<file path="src/rtl/i2c_cmd_arbiter.sv">
// i2c_cmd_arbiter
//
// Sequences a shared i2c master core for two requesters. After reset it issues
// the SCL prescale configuration once. It then grants complete transactions
// round-robin, drives the core's memory_control/memory_data words, tracks core
// busy, and returns read data plus an error flag (NACK or start timeout).
//
// Ports
//   clk, rst                 system clock, synchronous active-high reset
//   reqN_valid/ctrl/wdata    requester N transaction (ctrl: [3:0] cmd, [10:4] addr,
//                            [14:11] byte count)
//   reqN_grant               1-cycle pulse when requester N's inputs are sampled
//   reqN_done                1-cycle pulse when requester N's transaction completes
//   rsp_rdata, rsp_err       result of the last completed transaction
//   i2c_control, i2c_data    to core memory_control / memory_data
//   i2c_busy, i2c_ack_err,
//   i2c_rdata                from core; ack_err/rdata valid when busy falls
//   cfg_done                 high once prescale configuration has been issued
module i2c_cmd_arbiter #(
  parameter logic [15:0] PRESCALE      = 16'd125,
  parameter int unsigned START_TIMEOUT = 16,
  parameter int unsigned CLR_CYCLES    = 2
) (
  input  logic        clk,
  input  logic        rst,
  input  logic        req0_valid,
  input  logic [31:0] req0_ctrl,
  input  logic [31:0] req0_wdata,
  output logic        req0_grant,
  output logic        req0_done,
  input  logic        req1_valid,
  input  logic [31:0] req1_ctrl,
  input  logic [31:0] req1_wdata,
  output logic        req1_grant,
  output logic        req1_done,
  output logic [31:0] rsp_rdata,
  output logic        rsp_err,
  output logic [31:0] i2c_control,
  output logic [31:0] i2c_data,
  input  logic        i2c_busy,
  input  logic        i2c_ack_err,
  input  logic [31:0] i2c_rdata,
  output logic        cfg_done
);

  localparam logic [3:0]  CmdWrite    = 4'h5;
  localparam logic [3:0]  CmdRead     = 4'h3;
  localparam logic [31:0] CfgWord     = {PRESCALE, 16'h0009};
  localparam logic [15:0] TimeoutLast = 16'(START_TIMEOUT - 1);
  localparam logic [15:0] ClrLast     = 16'(CLR_CYCLES - 1);

  typedef enum logic [2:0] {
    StCfg,
    StCfgClr,
    StIdle,
    StIssue,
    StWaitBusy,
    StWaitDone,
    StResp,
    StClr
  } state_e;

  state_e      state_q, state_d;
  logic [15:0] cnt_q, cnt_d;
  logic        rr_last_q, rr_last_d;
  logic        owner_q, owner_d;
  logic [31:0] ctrl_q, ctrl_d;
  logic [31:0] wdata_q, wdata_d;
  logic [31:0] rsp_rdata_q, rsp_rdata_d;
  logic        rsp_err_q, rsp_err_d;
  logic        cfg_done_q, cfg_done_d;

  logic [31:0] ctrl_drv, data_drv;
  logic        grant0, grant1, done0, done1;
  logic        pick1, any_req;
  logic [31:0] sel_ctrl, sel_wdata;

  function automatic logic cmd_ok(input logic [3:0] cmd, input logic [3:0] count);
    return ((cmd == CmdWrite) || (cmd == CmdRead)) && (count != 4'd0);
  endfunction

  // On a tie the requester that did not win last time goes next.
  assign any_req   = req0_valid | req1_valid;
  assign pick1     = req1_valid & (~req0_valid | ~rr_last_q);
  assign sel_ctrl  = pick1 ? req1_ctrl : req0_ctrl;
  assign sel_wdata = pick1 ? req1_wdata : req0_wdata;

  always_comb begin
    state_d     = state_q;
    cnt_d       = cnt_q;
    rr_last_d   = rr_last_q;
    owner_d     = owner_q;
    ctrl_d      = ctrl_q;
    wdata_d     = wdata_q;
    rsp_rdata_d = rsp_rdata_q;
    rsp_err_d   = rsp_err_q;
    cfg_done_d  = cfg_done_q;
    ctrl_drv    = '0;
    data_drv    = '0;
    grant0      = 1'b0;
    grant1      = 1'b0;
    done0       = 1'b0;
    done1       = 1'b0;

    unique case (state_q)
      StCfg: begin
        ctrl_drv = CfgWord;
        cnt_d    = '0;
        state_d  = StCfgClr;
      end
      StCfgClr: begin
        if (cnt_q == ClrLast) begin
          cfg_done_d = 1'b1;
          state_d    = StIdle;
        end else begin
          cnt_d = cnt_q + 16'd1;
        end
      end
      StIdle: begin
        if (any_req) begin
          grant0    = ~pick1;
          grant1    = pick1;
          owner_d   = pick1;
          rr_last_d = pick1;
          ctrl_d    = sel_ctrl;
          wdata_d   = sel_wdata;
          if (cmd_ok(sel_ctrl[3:0], sel_ctrl[14:11])) begin
            state_d = StIssue;
          end else begin
            // Malformed request never reaches the core.
            rsp_rdata_d = '0;
            rsp_err_d   = 1'b1;
            state_d     = StResp;
          end
        end
      end
      StIssue: begin
        ctrl_drv = ctrl_q;
        data_drv = wdata_q;
        cnt_d    = '0;
        state_d  = StWaitBusy;
      end
      StWaitBusy: begin
        ctrl_drv = ctrl_q;
        data_drv = wdata_q;
        if (i2c_busy) begin
          state_d = StWaitDone;
        end else if (cnt_q == TimeoutLast) begin
          rsp_rdata_d = '0;
          rsp_err_d   = 1'b1;
          state_d     = StResp;
        end else begin
          cnt_d = cnt_q + 16'd1;
        end
      end
      StWaitDone: begin
        ctrl_drv = ctrl_q;
        data_drv = wdata_q;
        if (!i2c_busy) begin
          rsp_rdata_d = (ctrl_q[3:0] == CmdRead) ? i2c_rdata : 32'h0;
          rsp_err_d   = i2c_ack_err;
          state_d     = StResp;
        end
      end
      StResp: begin
        done0   = ~owner_q;
        done1   = owner_q;
        cnt_d   = '0;
        state_d = StClr;
      end
      StClr: begin
        // Control stays zero long enough that the core cannot retrigger.
        if (cnt_q == ClrLast) begin
          state_d = StIdle;
        end else begin
          cnt_d = cnt_q + 16'd1;
        end
      end
      default: state_d = StCfg;
    endcase
  end

  always_ff @(posedge clk) begin
    if (rst) begin
      state_q     <= StCfg;
      cnt_q       <= '0;
      rr_last_q   <= 1'b1;
      owner_q     <= 1'b0;
      ctrl_q      <= '0;
      wdata_q     <= '0;
      rsp_rdata_q <= '0;
      rsp_err_q   <= 1'b0;
      cfg_done_q  <= 1'b0;
    end else begin
      state_q     <= state_d;
      cnt_q       <= cnt_d;
      rr_last_q   <= rr_last_d;
      owner_q     <= owner_d;
      ctrl_q      <= ctrl_d;
      wdata_q     <= wdata_d;
      rsp_rdata_q <= rsp_rdata_d;
      rsp_err_q   <= rsp_err_d;
      cfg_done_q  <= cfg_done_d;
    end
  end

  // The state register sits in StCfg while rst is held; masking the decoded
  // outputs keeps the configuration word off the core until reset releases.
  assign i2c_control = rst ? 32'h0 : ctrl_drv;
  assign i2c_data    = rst ? 32'h0 : data_drv;
  assign req0_grant  = ~rst & grant0;
  assign req1_grant  = ~rst & grant1;
  assign req0_done   = ~rst & done0;
  assign req1_done   = ~rst & done1;
  assign rsp_rdata   = rsp_rdata_q;
  assign rsp_err     = rsp_err_q;
  assign cfg_done    = cfg_done_q;

endmodule

</file>
<file path="config.mk">
export PLATFORM = asap7
export DESIGN_NAME = i2c_cmd_arbiter
export DESIGN_NICKNAME = d
export VERILOG_FILES = /design/src/rtl/i2c_cmd_arbiter.sv
export SDC_FILE = /design/constraint.sdc
export NUM_CORES = 1
export LEC_CHECK = 0
export BUFFER_PORTS_ARGS = -buffer_cell BUFx2_ASAP7_75t_R
export CAP_MARGIN = 15
export CORE_AREA = 1 1 16.7 16.9
export CORNER = TC
export CTS_CLUSTER_DIAMETER = 40
export DETAILED_ROUTE_END_ITERATION = 12
export DIE_AREA = 0 0 17.7 17.9
export GPL_TIMING_DRIVEN = 0
export PLACE_DENSITY = 0.65
export SLEW_MARGIN = 5
export SYNTH_ARGS = -nofsm -noshare
export SYNTH_HDL_FRONTEND = slang
export SYNTH_SLANG_ARGS = --single-unit
export TNS_END_PERCENT = 100
</file>
<file path="constraint.sdc">
# times in ps, capacitances in fF
create_clock -name clk -period 432 [get_ports clk]
set_input_delay 43.2 -clock clk [delete_from_list [all_inputs] [get_ports clk]]
set_output_delay 43.2 -clock clk [all_outputs]
set_load 5 [all_outputs]
</file>
==> results of run 1 <==
[cell families (layout without fill, tap and decap cells)]
logic type,after synthesis,after routing,share of synthesized area [%]
flip-flops,119,119,36.73
AO/OA/AOI/OAI,213,213,22.89
AND/OR/NAND/NOR,327,327,30.77
buffers and inverters,125,453,7.917
XOR/XNOR,10,10,1.698
[worst max path at each step]
stage	slack, ps	from	end	cells past startpoint
floorplan	48	cnt_q[0]$_SDFFE_PP0P_	cnt_q[15]$_SDFFE_PP0P_	8
CTS	6	state_q[2]$_SDFFE_PP0P_	i2c_control[17]	10
global route	2	state_q[2]$_SDFFE_PP0P_	i2c_control[23]	9
detailed placement	34	cnt_q[0]$_SDFFE_PP0P_	cnt_q[15]$_SDFFE_PP0P_	8
global placement	33	cnt_q[0]$_SDFFE_PP0P_	cnt_q[15]$_SDFFE_PP0P_	8
finish	18	state_q[2]$_SDFFE_PP0P_	i2c_data[9]	9
[layout make-up]
cell class | count | area share (%)
clock inverter | 9 | 0.8400
inverter | 58 | 2.025
tap | 116 | 2.670
sequential | 119 | 27.39
timing repair buffer | 297 | 17.09
buffer | 66 | 4.557
clock buffer | 23 | 4.154
multi-input combinational | 550 | 41.28
[power breakdown]
part	switching, mW	internal, mW	leakage, nW
Sequential	0.0222	0.379	26.1
Combinational	0.177	0.162	92.8
Clock	0.156	0.270	9.07
[per-stage QoR]
| stage | hold slack, ps | std cells | util [%] | setup slack (ps) |
|---|---|---|---|---|
| global placement | 53.67 | 1175 | 47.78 | 32.94 |
| global route | 0.9144 | 1238 | 51.66 | 1.548 |
| detailed placement | 53.86 | 1175 | 47.78 | 34.11 |
| floorplan | 52.04 | 794 | - | 47.52 |
| finish | 3.720 | 1238 | 51.66 | 18.49 |
| CTS | 1.170 | 1239 | 51.68 | 5.867 |
[sequential cells by signal, indices dropped and copies added (netlist names)]
name and count:
rr_last_q 1, ctrl_q 32, wdata_q 32, rsp_err 1
cnt_q 16, state_q 3, cfg_done 1, owner_q 1
rsp_rdata 32
[routing by layer]
metal	vias up	share of wire (%)
M4	157	11
M2	4194	40
M1	3300	-
M7	-	0
M6	0	0
M5	0	5.8
M3	545	43
[worst min-delay path, delay by kind of cell]
family / cells / cell delay (ps)
AO/OA/AOI/OAI: 1 / 10
AND/OR/NAND/NOR: 1 / 28
buffers and inverters: 1 / 18
[synthesized netlist by cell type, types with 2 or more instances]
master    count
DFFHQNx1    119
AO21x1      106
NOR2x1      101
OA211x2      71
AND2x2       70
NAND2x1      69
BUFx2        64
INVx1        57
AND3x1       45
OA21x2       15
OR4x1        14
OR3x1        12
OAI21x1       8
AND4x1        7
XOR2x2        7
AOI21x1       6
OR2x2         6
AO32x1        4
BUFx3         3
XNOR2x2       3
AO221x1       2
[what timing repair did]
item,CTS,global route
endpoints found under the hold margin,32,0
resized for setup,21,2
endpoints found under the setup margin,49,51
gates cloned,0,0
pin swaps,0,0
hold buffers,32,0
==> metrics, run 1 <==
Final Cell Area 126.7 µm²; Critical Path AT 370 ps; dpl cell area 117.2 µm²; share of layout cells above drive strength 1 roughly 50%; Initial Utilization 38.53%; Least-Margin Pin Slew between 60 and 70 ps; Max Fanout on Critical Path 10; crit path time final 413.5 ps; Rel. slew slack 79.63%; unique cell type count in the Yosys netlist 26; share of the synthesized area in the top cell type 36.73%; pwr dens 9201 nW/µm²; Multi-input gate area 52.30 µm²; IO Port Bufs 265; final setup fails 0; Tot GR Track Use 9.618%; synth warn 1; Post-synth ARST share 0%; run status finished clean; global-route wire length before repair 3944 µm; clk buf depth 2; Post-CTS Setup Bufs 0; reg2reg start cnt_q[0]$_SDFFE_PP0P_; Worst-Skew Late Latency roughly 84 ps; routability congestion estimate from global placement around 0.55; flip-flop and latch area 34.70 µm²; Die Ht 17.90 µm; hold depth 3; nature of the critical path endpoint output pin; HPWL after DPL between 1500 and 2000 µm; gr busiest metal M2; Achievable Freq 2.418 GHz; R2R depth 8; DR pass1 iterations 4; critical path buffer and inverter count 5; number of global-route vias before repair 7852; slowest CP cell DFFHQNx1; Pleak 128.0 nW; Worst path max stage delay 58 ps; crit path kind reg -> out; grt total ovfl 0; Total Power 1.166 mW; chip width 17.70 µm; M3 WL post-DR 1073 µm; ant diodes 0; period utilisation layout 95.72%; M2 Usage GRT 22.39%; register area share after synthesis 36.73%; CTS Buf Count 17; synthesis-stage register bit count 119; Synth Flop Type DFFHQNx1; CTS tree done; ANT nets after route 0; Hold Path Class in -> reg; r2r setup slk 29 ps; CP most frequent cell BUFx6f; clk_skew 5.572 ps; net count after synthesis 960; routed len/inst between 2 and 2.5 µm; vias per inst 6.620; CP delay by family, top buffers and inverters; CP required slightly below 400 ps; Final Net Count 1275; Max-Cap Viols 0; DRT iter0 DRCs 140; Final Hold Vio Count 0; most frequent cells in the layout BUFx2 (355), DFFHQNx1 (119), AO21x1 (106); DR vias around 8.2k; Die ar. 316.8 µm²; Yosys top cell by area DFFHQNx1; most common cell after layout, fill and taps aside BUFx2; hold wc startpoint req0_valid; synthesized area 94.48 µm²; # IOs 268; crit path cell chain BUFx6f -> INVx2 -> NAND2x1 -> OA21x2 -> OR2x2 -> BUFx6f -> BUFx12f -> NOR2x1 -> BUFx2; M4 wire len about 290 µm; TNS Setup 0 ps; # fillers 1348; Syn Inst Count around 800; Core ar. 245.2 µm²; Clock Sinks 119; Clock transition at path regs 15 ps; Hold Path End rr_last_q$_SDFFE_PP1P_; M4 Use GR 4.383%; Critical Path Source Type flip-flop; number of cell rows 58; Reg-to-Reg End cnt_q[15]$_SDFFE_PP0P_; area delta synth->final 34.11%; final max-slew violation count 0; routed wire length 2523 µm; largest net degree at the start of global routing 17; CTS root buffer BUFx4; M3 usage 16.90%; Worst IR Drop VDD 0.004406 V; ranking of synthesized cells by area DFFHQNx1 (37%), AO21x1 (9.8%), NOR2x1 (9.4%); drt drc 0; WL M2 1015 µm; RSZ-0062 raised after global routing false; H-tree lvl count 4; Avg Synthesized Cell Area approximately 0.12 µm²
No activity file was read; power rests on OpenSTA's default activity.
==> run 2: changes to the inputs <==
RECOVER_POWER = 25   (was unset)
==> run 2 against run 1 <==
  * Sequential share of layout area hardly changed
  * Sequential power barely moved
  * Critical path type unchanged
  * Clock power hardly changed
==> metrics, run 2 (synthesis results as in run 1) <==
run status finished clean; vias per inst 6.620; RSZ-0062 raised after global routing false; CP required roughly 390 ps; drt drc 0; number of global-route vias before repair 7852; Setup WS post-layout 18.15 ps; Final Net Count 1275; routed wire length 2523 µm; Final Hold Vio Count 0; pwr dens a little over 9000 nW/µm²; Tot GR Track Use 9.618%; # fillers between 1k and 1.5k; Critical Path AT 371 ps; HPWL after DPL around 1900 µm; Achievable Freq 2.416 GHz; TNS Setup 0 ps; nature of the critical path endpoint output pin; crit path kind reg -> out; global-route wire length before repair 3944 µm; CTS root buffer BUFx4; Final Cell Area about 130 µm²; ant diodes 0; clk buf depth 2; Core ar. 245.2 µm²; Die Ht 17.90 µm; number of cell rows 58; Max-Cap Viols 0; CTS Buf Count 17; DR vias ~8k; Place WS 34.11 ps; IO Port Bufs 265; most frequent cells in the layout BUFx2 (356), DFFHQNx1 (119), AO21x1 (106); DR pass1 iterations 4; largest net degree at the start of global routing 17; area delta synth->final 34.09%; routability congestion estimate from global placement 0.5535; Worst IR Drop VDD ~0.0044 V; DRT iter0 DRCs 140; dpl cell area 117.2 µm²; Worst-Skew Late Latency 84 ps; period utilisation layout 95.80%; Final Hold Slack 3.720 ps; Clock transition at path regs 15 ps; CTS tree done; Least-Margin Pin Slew 65.18 ps; grt total ovfl 0; Initial Utilization 38.53%; crit path time final a little over 400 ps; clk_skew 5.572 ps; ANT nets after route 0; Die ar. 316.8 µm²; Clock Sinks around 120; # IOs approximately 270; chip width between 15 and 20 µm; Hold Path Class in -> reg; H-tree lvl count 4; routed len/inst 2.038 µm; Total Power 1.166 mW; Pleak 127.9 nW; final max-slew violation count 0; Critical Path Source Type flip-flop; final setup fails 0; Rel. slew slack 79.63%; Max Fanout on Critical Path 10; most common cell after layout, fill and taps aside BUFx2; share of layout cells above drive strength 1 50.89%
## run 2: cell count changes in the layout (fill, tap and decap cells not counted)
| cell | change |
|---|---|
| BUFx3 | -1 |
| BUFx2 | +1 |
## run 2: path summary, 6_finish.rpt
| path | start | endpoint | slack, ps | depth (start not counted) |
|---|---|---|---|---|
| worst max-delay path | state_q[2]$_SDFFE_PP0P_ | i2c_data[9] | 18 | 9 |
| worst min-delay path | req0_valid | rr_last_q$_SDFFE_PP1P_ | 4 | 3 |
| worst max register to register | cnt_q[0]$_SDFFE_PP0P_ | cnt_q[15]$_SDFFE_PP0P_ | 29 | 8 |
| worst min register to register | cfg_done$_SDFFE_PP0P_ | cfg_done$_SDFFE_PP0P_ | 54 | 1 |
## run 2: per-layer routing
layer  wire (µm)  GRT usage [%]  part of all wire, %
M4           286          4.383                   11
M6             0              0                    0
M5           147          3.921                  5.8
M3          1073          16.90                   43
M7             0              0                    0
M2          1015          22.39                   40
## run 2: layout make-up
type | count | area, µm² | area share [%]
tap | 116 | 3.383 | 2.670
multi-input combinational | 550 | 52.30 | 41.28
sequential | 119 | 34.70 | 27.39
inverter | 58 | 2.566 | 2.026
timing repair buffer | 297 | 21.65 | 17.09
clock inverter | 9 | 1.064 | 0.8401
buffer | 66 | 5.759 | 4.546
clock buffer | 23 | 5.263 | 4.155
## run 2: what timing repair did
item / 4_1_cts / 5_1_grt
hold endpoints to repair: 32 / 0
setup endpoints to repair: 49 / 51
hold buffers: 32 / 0
setup buffers: 0 / 0
gates resized for setup: 21 / 2
## run 2: critical path, cell delays in order, from the launching register on
cell	delay, ps
DFFHQNx1	58
BUFx6f	26
INVx2	14
NAND2x1	18
OA21x2	37
OR2x2	29
BUFx6f	27
BUFx12f	26
NOR2x1	11
BUFx2	29
## run 2: report_power, final
group | leakage [nW] | internal [mW] | switching [mW]
sequential | 26.1 | 0.379 | 0.0222
clock | 9.07 | 0.270 | 0.156
combinational | 92.8 | 0.162 | 0.177
total | 128 | 0.811 | 0.355
## run 2: per-stage QoR
step	cells	util, %
global placement	1175	47.78
finish	1238	51.66
CTS	1239	51.68
floorplan	794	-
detailed placement	1175	47.78
global route	1238	51.66
==> run 3: changes to the inputs <==
ABC_AREA = 1   (was unset)
CORE_AREA = 1 1 16 16.2   (was 1 1 16.7 16.9)
DIE_AREA = 0 0 17 17.2   (was 0 0 17.7 17.9)
PLACE_DENSITY = 0.78   (was 0.65)
==> run 3 against run 2 <==
  * Critical path depth down 1
  * Clock skew up 2.9 ps
  * Area after synthesis up 17%
  * Via count up 12%
  * Core utilization up 11 points
  * Non-clock buffer count down 10
  * Largest cell class unchanged
==> metrics, run 3 <==
routability congestion estimate from global placement 0.5739; chip width 17 µm; pwr dens 11540 nW/µm²; DRT iter0 DRCs 133; Critical Path Source Type flip-flop; Worst-Skew Late Latency 87 ps; Final Hold Slack between 1.5 and 2 ps; vias per inst approximately 6.7; ANT nets after route 0; crit path time final 409.6 ps; ranking of synthesized cells by area DFFHQNx1 (31%), AND2x2 (9.6%), AND3x1 (7.9%); Total Power 1.626 mW; most frequent cells after synthesis INVx1 (136), AND2x2 (121), DFFHQNx1 (119), AND3x1 (100); RSZ-0062 raised after global routing false; most frequent cells in the layout BUFx2 (323), INVx1 (136), AND2x2 (121); most frequent cell after synthesis INVx1; Syn Inst Count 951; hold depth 4; flip-flop and latch area 34.72 µm²; synth warn 1; H-tree lvl count 4; number of global-route vias before repair 8887; share of layout cells above drive strength 1 46.55%; ant diodes 0; DR pass1 iterations 4; Clock transition at path regs 16 ps; Achievable Freq 2.441 GHz; period utilisation layout approximately 95%; Synth Flop Type DFFHQNx1; area delta synth->final 27.85%; Die ar. 292.4 µm²; internal power just under 1 mW; CTS Buf Count 17; most common cell after layout, fill and taps aside BUFx2; crit path kind reg -> out; TNS Setup 0 ps; Reg power frac 28.2%; Core ar. 226.2 µm²; grt total ovfl 0; Final Hold Vio Count 0; CTS tree done; register area share after synthesis between 30% and 40%; Clock Power Share a little over a quarter; Avg Synthesized Cell Area approximately 0.12 µm²; run status finished clean; # fillers 1243; Least-Margin Pin Slew 113.7 ps; Rel. slew slack 64.48%; Final Net Count 1414; Tot GR Track Use 11.13%; Worst IR Drop VDD about 0.0047 V; IO Port Bufs 266; CTS root buffer BUFx4; Post-synth ARST share 0%; Final Cell Area 141.0 µm²; share of the synthesized area in the top cell type 31.47%; Multi-input gate area 62.62 µm²; global-route wire length before repair 4182 µm; R2R depth 11; Pleak approximately 140 nW; Clock Sinks 119; Max-Cap Viols 0; drt drc 0; CP required roughly 390 ps; final max-slew violation count 0; dpl cell area 132.9 µm²; # IOs between 200 and 300; largest net degree at the start of global routing 20; clk_skew 8.468 ps; routed wire length roughly 2700 µm; DR vias 9198; synthesis-stage register bit count 119; synthesized area between 100 and 150 µm²; net count after synthesis 1117; Combinational Power Share 45.3%; Max Fanout on Critical Path 19; number of cell rows 56; Die Ht 17.20 µm; Hold Path Class in -> reg; unique cell type count in the Yosys netlist 32; routed len/inst 1.972 µm; Initial Utilization between 40% and 50%; Switching Power between 0.6 and 0.7 mW; Critical Path AT between 300 and 400 ps; HPWL after DPL 2166 µm; final setup fails 0; Yosys top cell by area DFFHQNx1; Switching Share 39.18%; nature of the critical path endpoint output pin; clk buf depth 2
## run 3: changes by cell type after synthesis, sizes merged, moves of 14 or more
cell,before,now
NOR2,101,26
NAND2,69,50
INV,58,143
OAI21,8,45
AND2,71,121
OA211,71,57
NAND3,1,35
AOI21,6,61
AND3,45,101
OR3,12,61
AO21,106,29
## run 3: area by class of cell
cell class,instances,area share [%]
clock buffers,21,3.631
inverters,143,4.541
repair buffers,279,14.49
flip-flops and latches,119,24.63
plain buffers,74,4.737
well taps,112,2.317
multi-input cells,614,44.43
clock inverters,11,1.231
## run 3: worst max-delay path, cell delays in order, from the launching register on
cell      delay (ps)
DFFHQNx1          52
BUFx4f            28
INVx2             14
AND3x2            42
INVx2             15
NOR2x1            20
BUFx3             45
AND3x1            35
BUFx2             30
## run 3: worst paths after layout
check / start / endpoint / slack [ps]
worst max register to register: rr_last_q$_SDFFE_PP1P_ / rsp_err$_SDFFE_PP0P_ / 65
worst min register to register: cnt_q[6]$_SDFFE_PP0P_ / cnt_q[6]$_SDFFE_PP0P_ / 58
worst max-delay path: state_q[1]$_SDFFE_PP0P_ / req0_grant / 22
worst min-delay path: i2c_rdata[31] / rsp_rdata[31]$_SDFFE_PP0P_ / 2
## run 3: routing by layer
layer  vias to the layer above  GRT usage (%)  share of wire, %  routed length (µm)
M7                           -              0                 0                   0
M6                           0              0                 0                   0
M5                           2          2.996               3.9                 106
M4                         144          7.384                15                 407
M3                         568          21.58                47                1273
M2                        4761          22.80                34                 921
M1                        3723              -                 -                   -
## run 3: power by group through the flow
stage	clock network (mW)	logic, mW	registers, mW
6_report	0.432	0.736	0.458
5_1_grt	0.445	0.766	0.460
4_1_cts	0.434	0.731	0.459
3_5_place_dp	0	0.718	0.473
3_3_place_gp	0	0.715	0.472
2_1_floorplan	0	0.607	0.470
## run 3: kinds of logic after synthesis
| logic type | count (synthesis) | share of synthesized area (%) |
|---|---|---|
| buffers and inverters | 218 | 11.78 |
| xor gates and xnor gates | 1 | 0.1587 |
| and+or+nand+nor | 407 | 35.41 |
| AOI/OAI and AO/OA | 206 | 21.17 |
| DFF | 119 | 31.47 |
## run 3: timing repair
action,CTS,global route
hold endpoints to repair,2,3
resized for setup,6,5
setup buffers,3,3
pin swaps,0,1
hold buffers,4,3
endpoints found under the setup margin,41,41
## run 3: stage by stage
step                instances  util (%)  worst slack [ps]
floorplan                 951         -             104.2
CTS                      1367     62.07          0.006883
global placement         1329     58.77             60.12
detailed placement       1329     58.77             59.61
finish                   1373     62.33             22.41
global route             1373     62.33             6.344
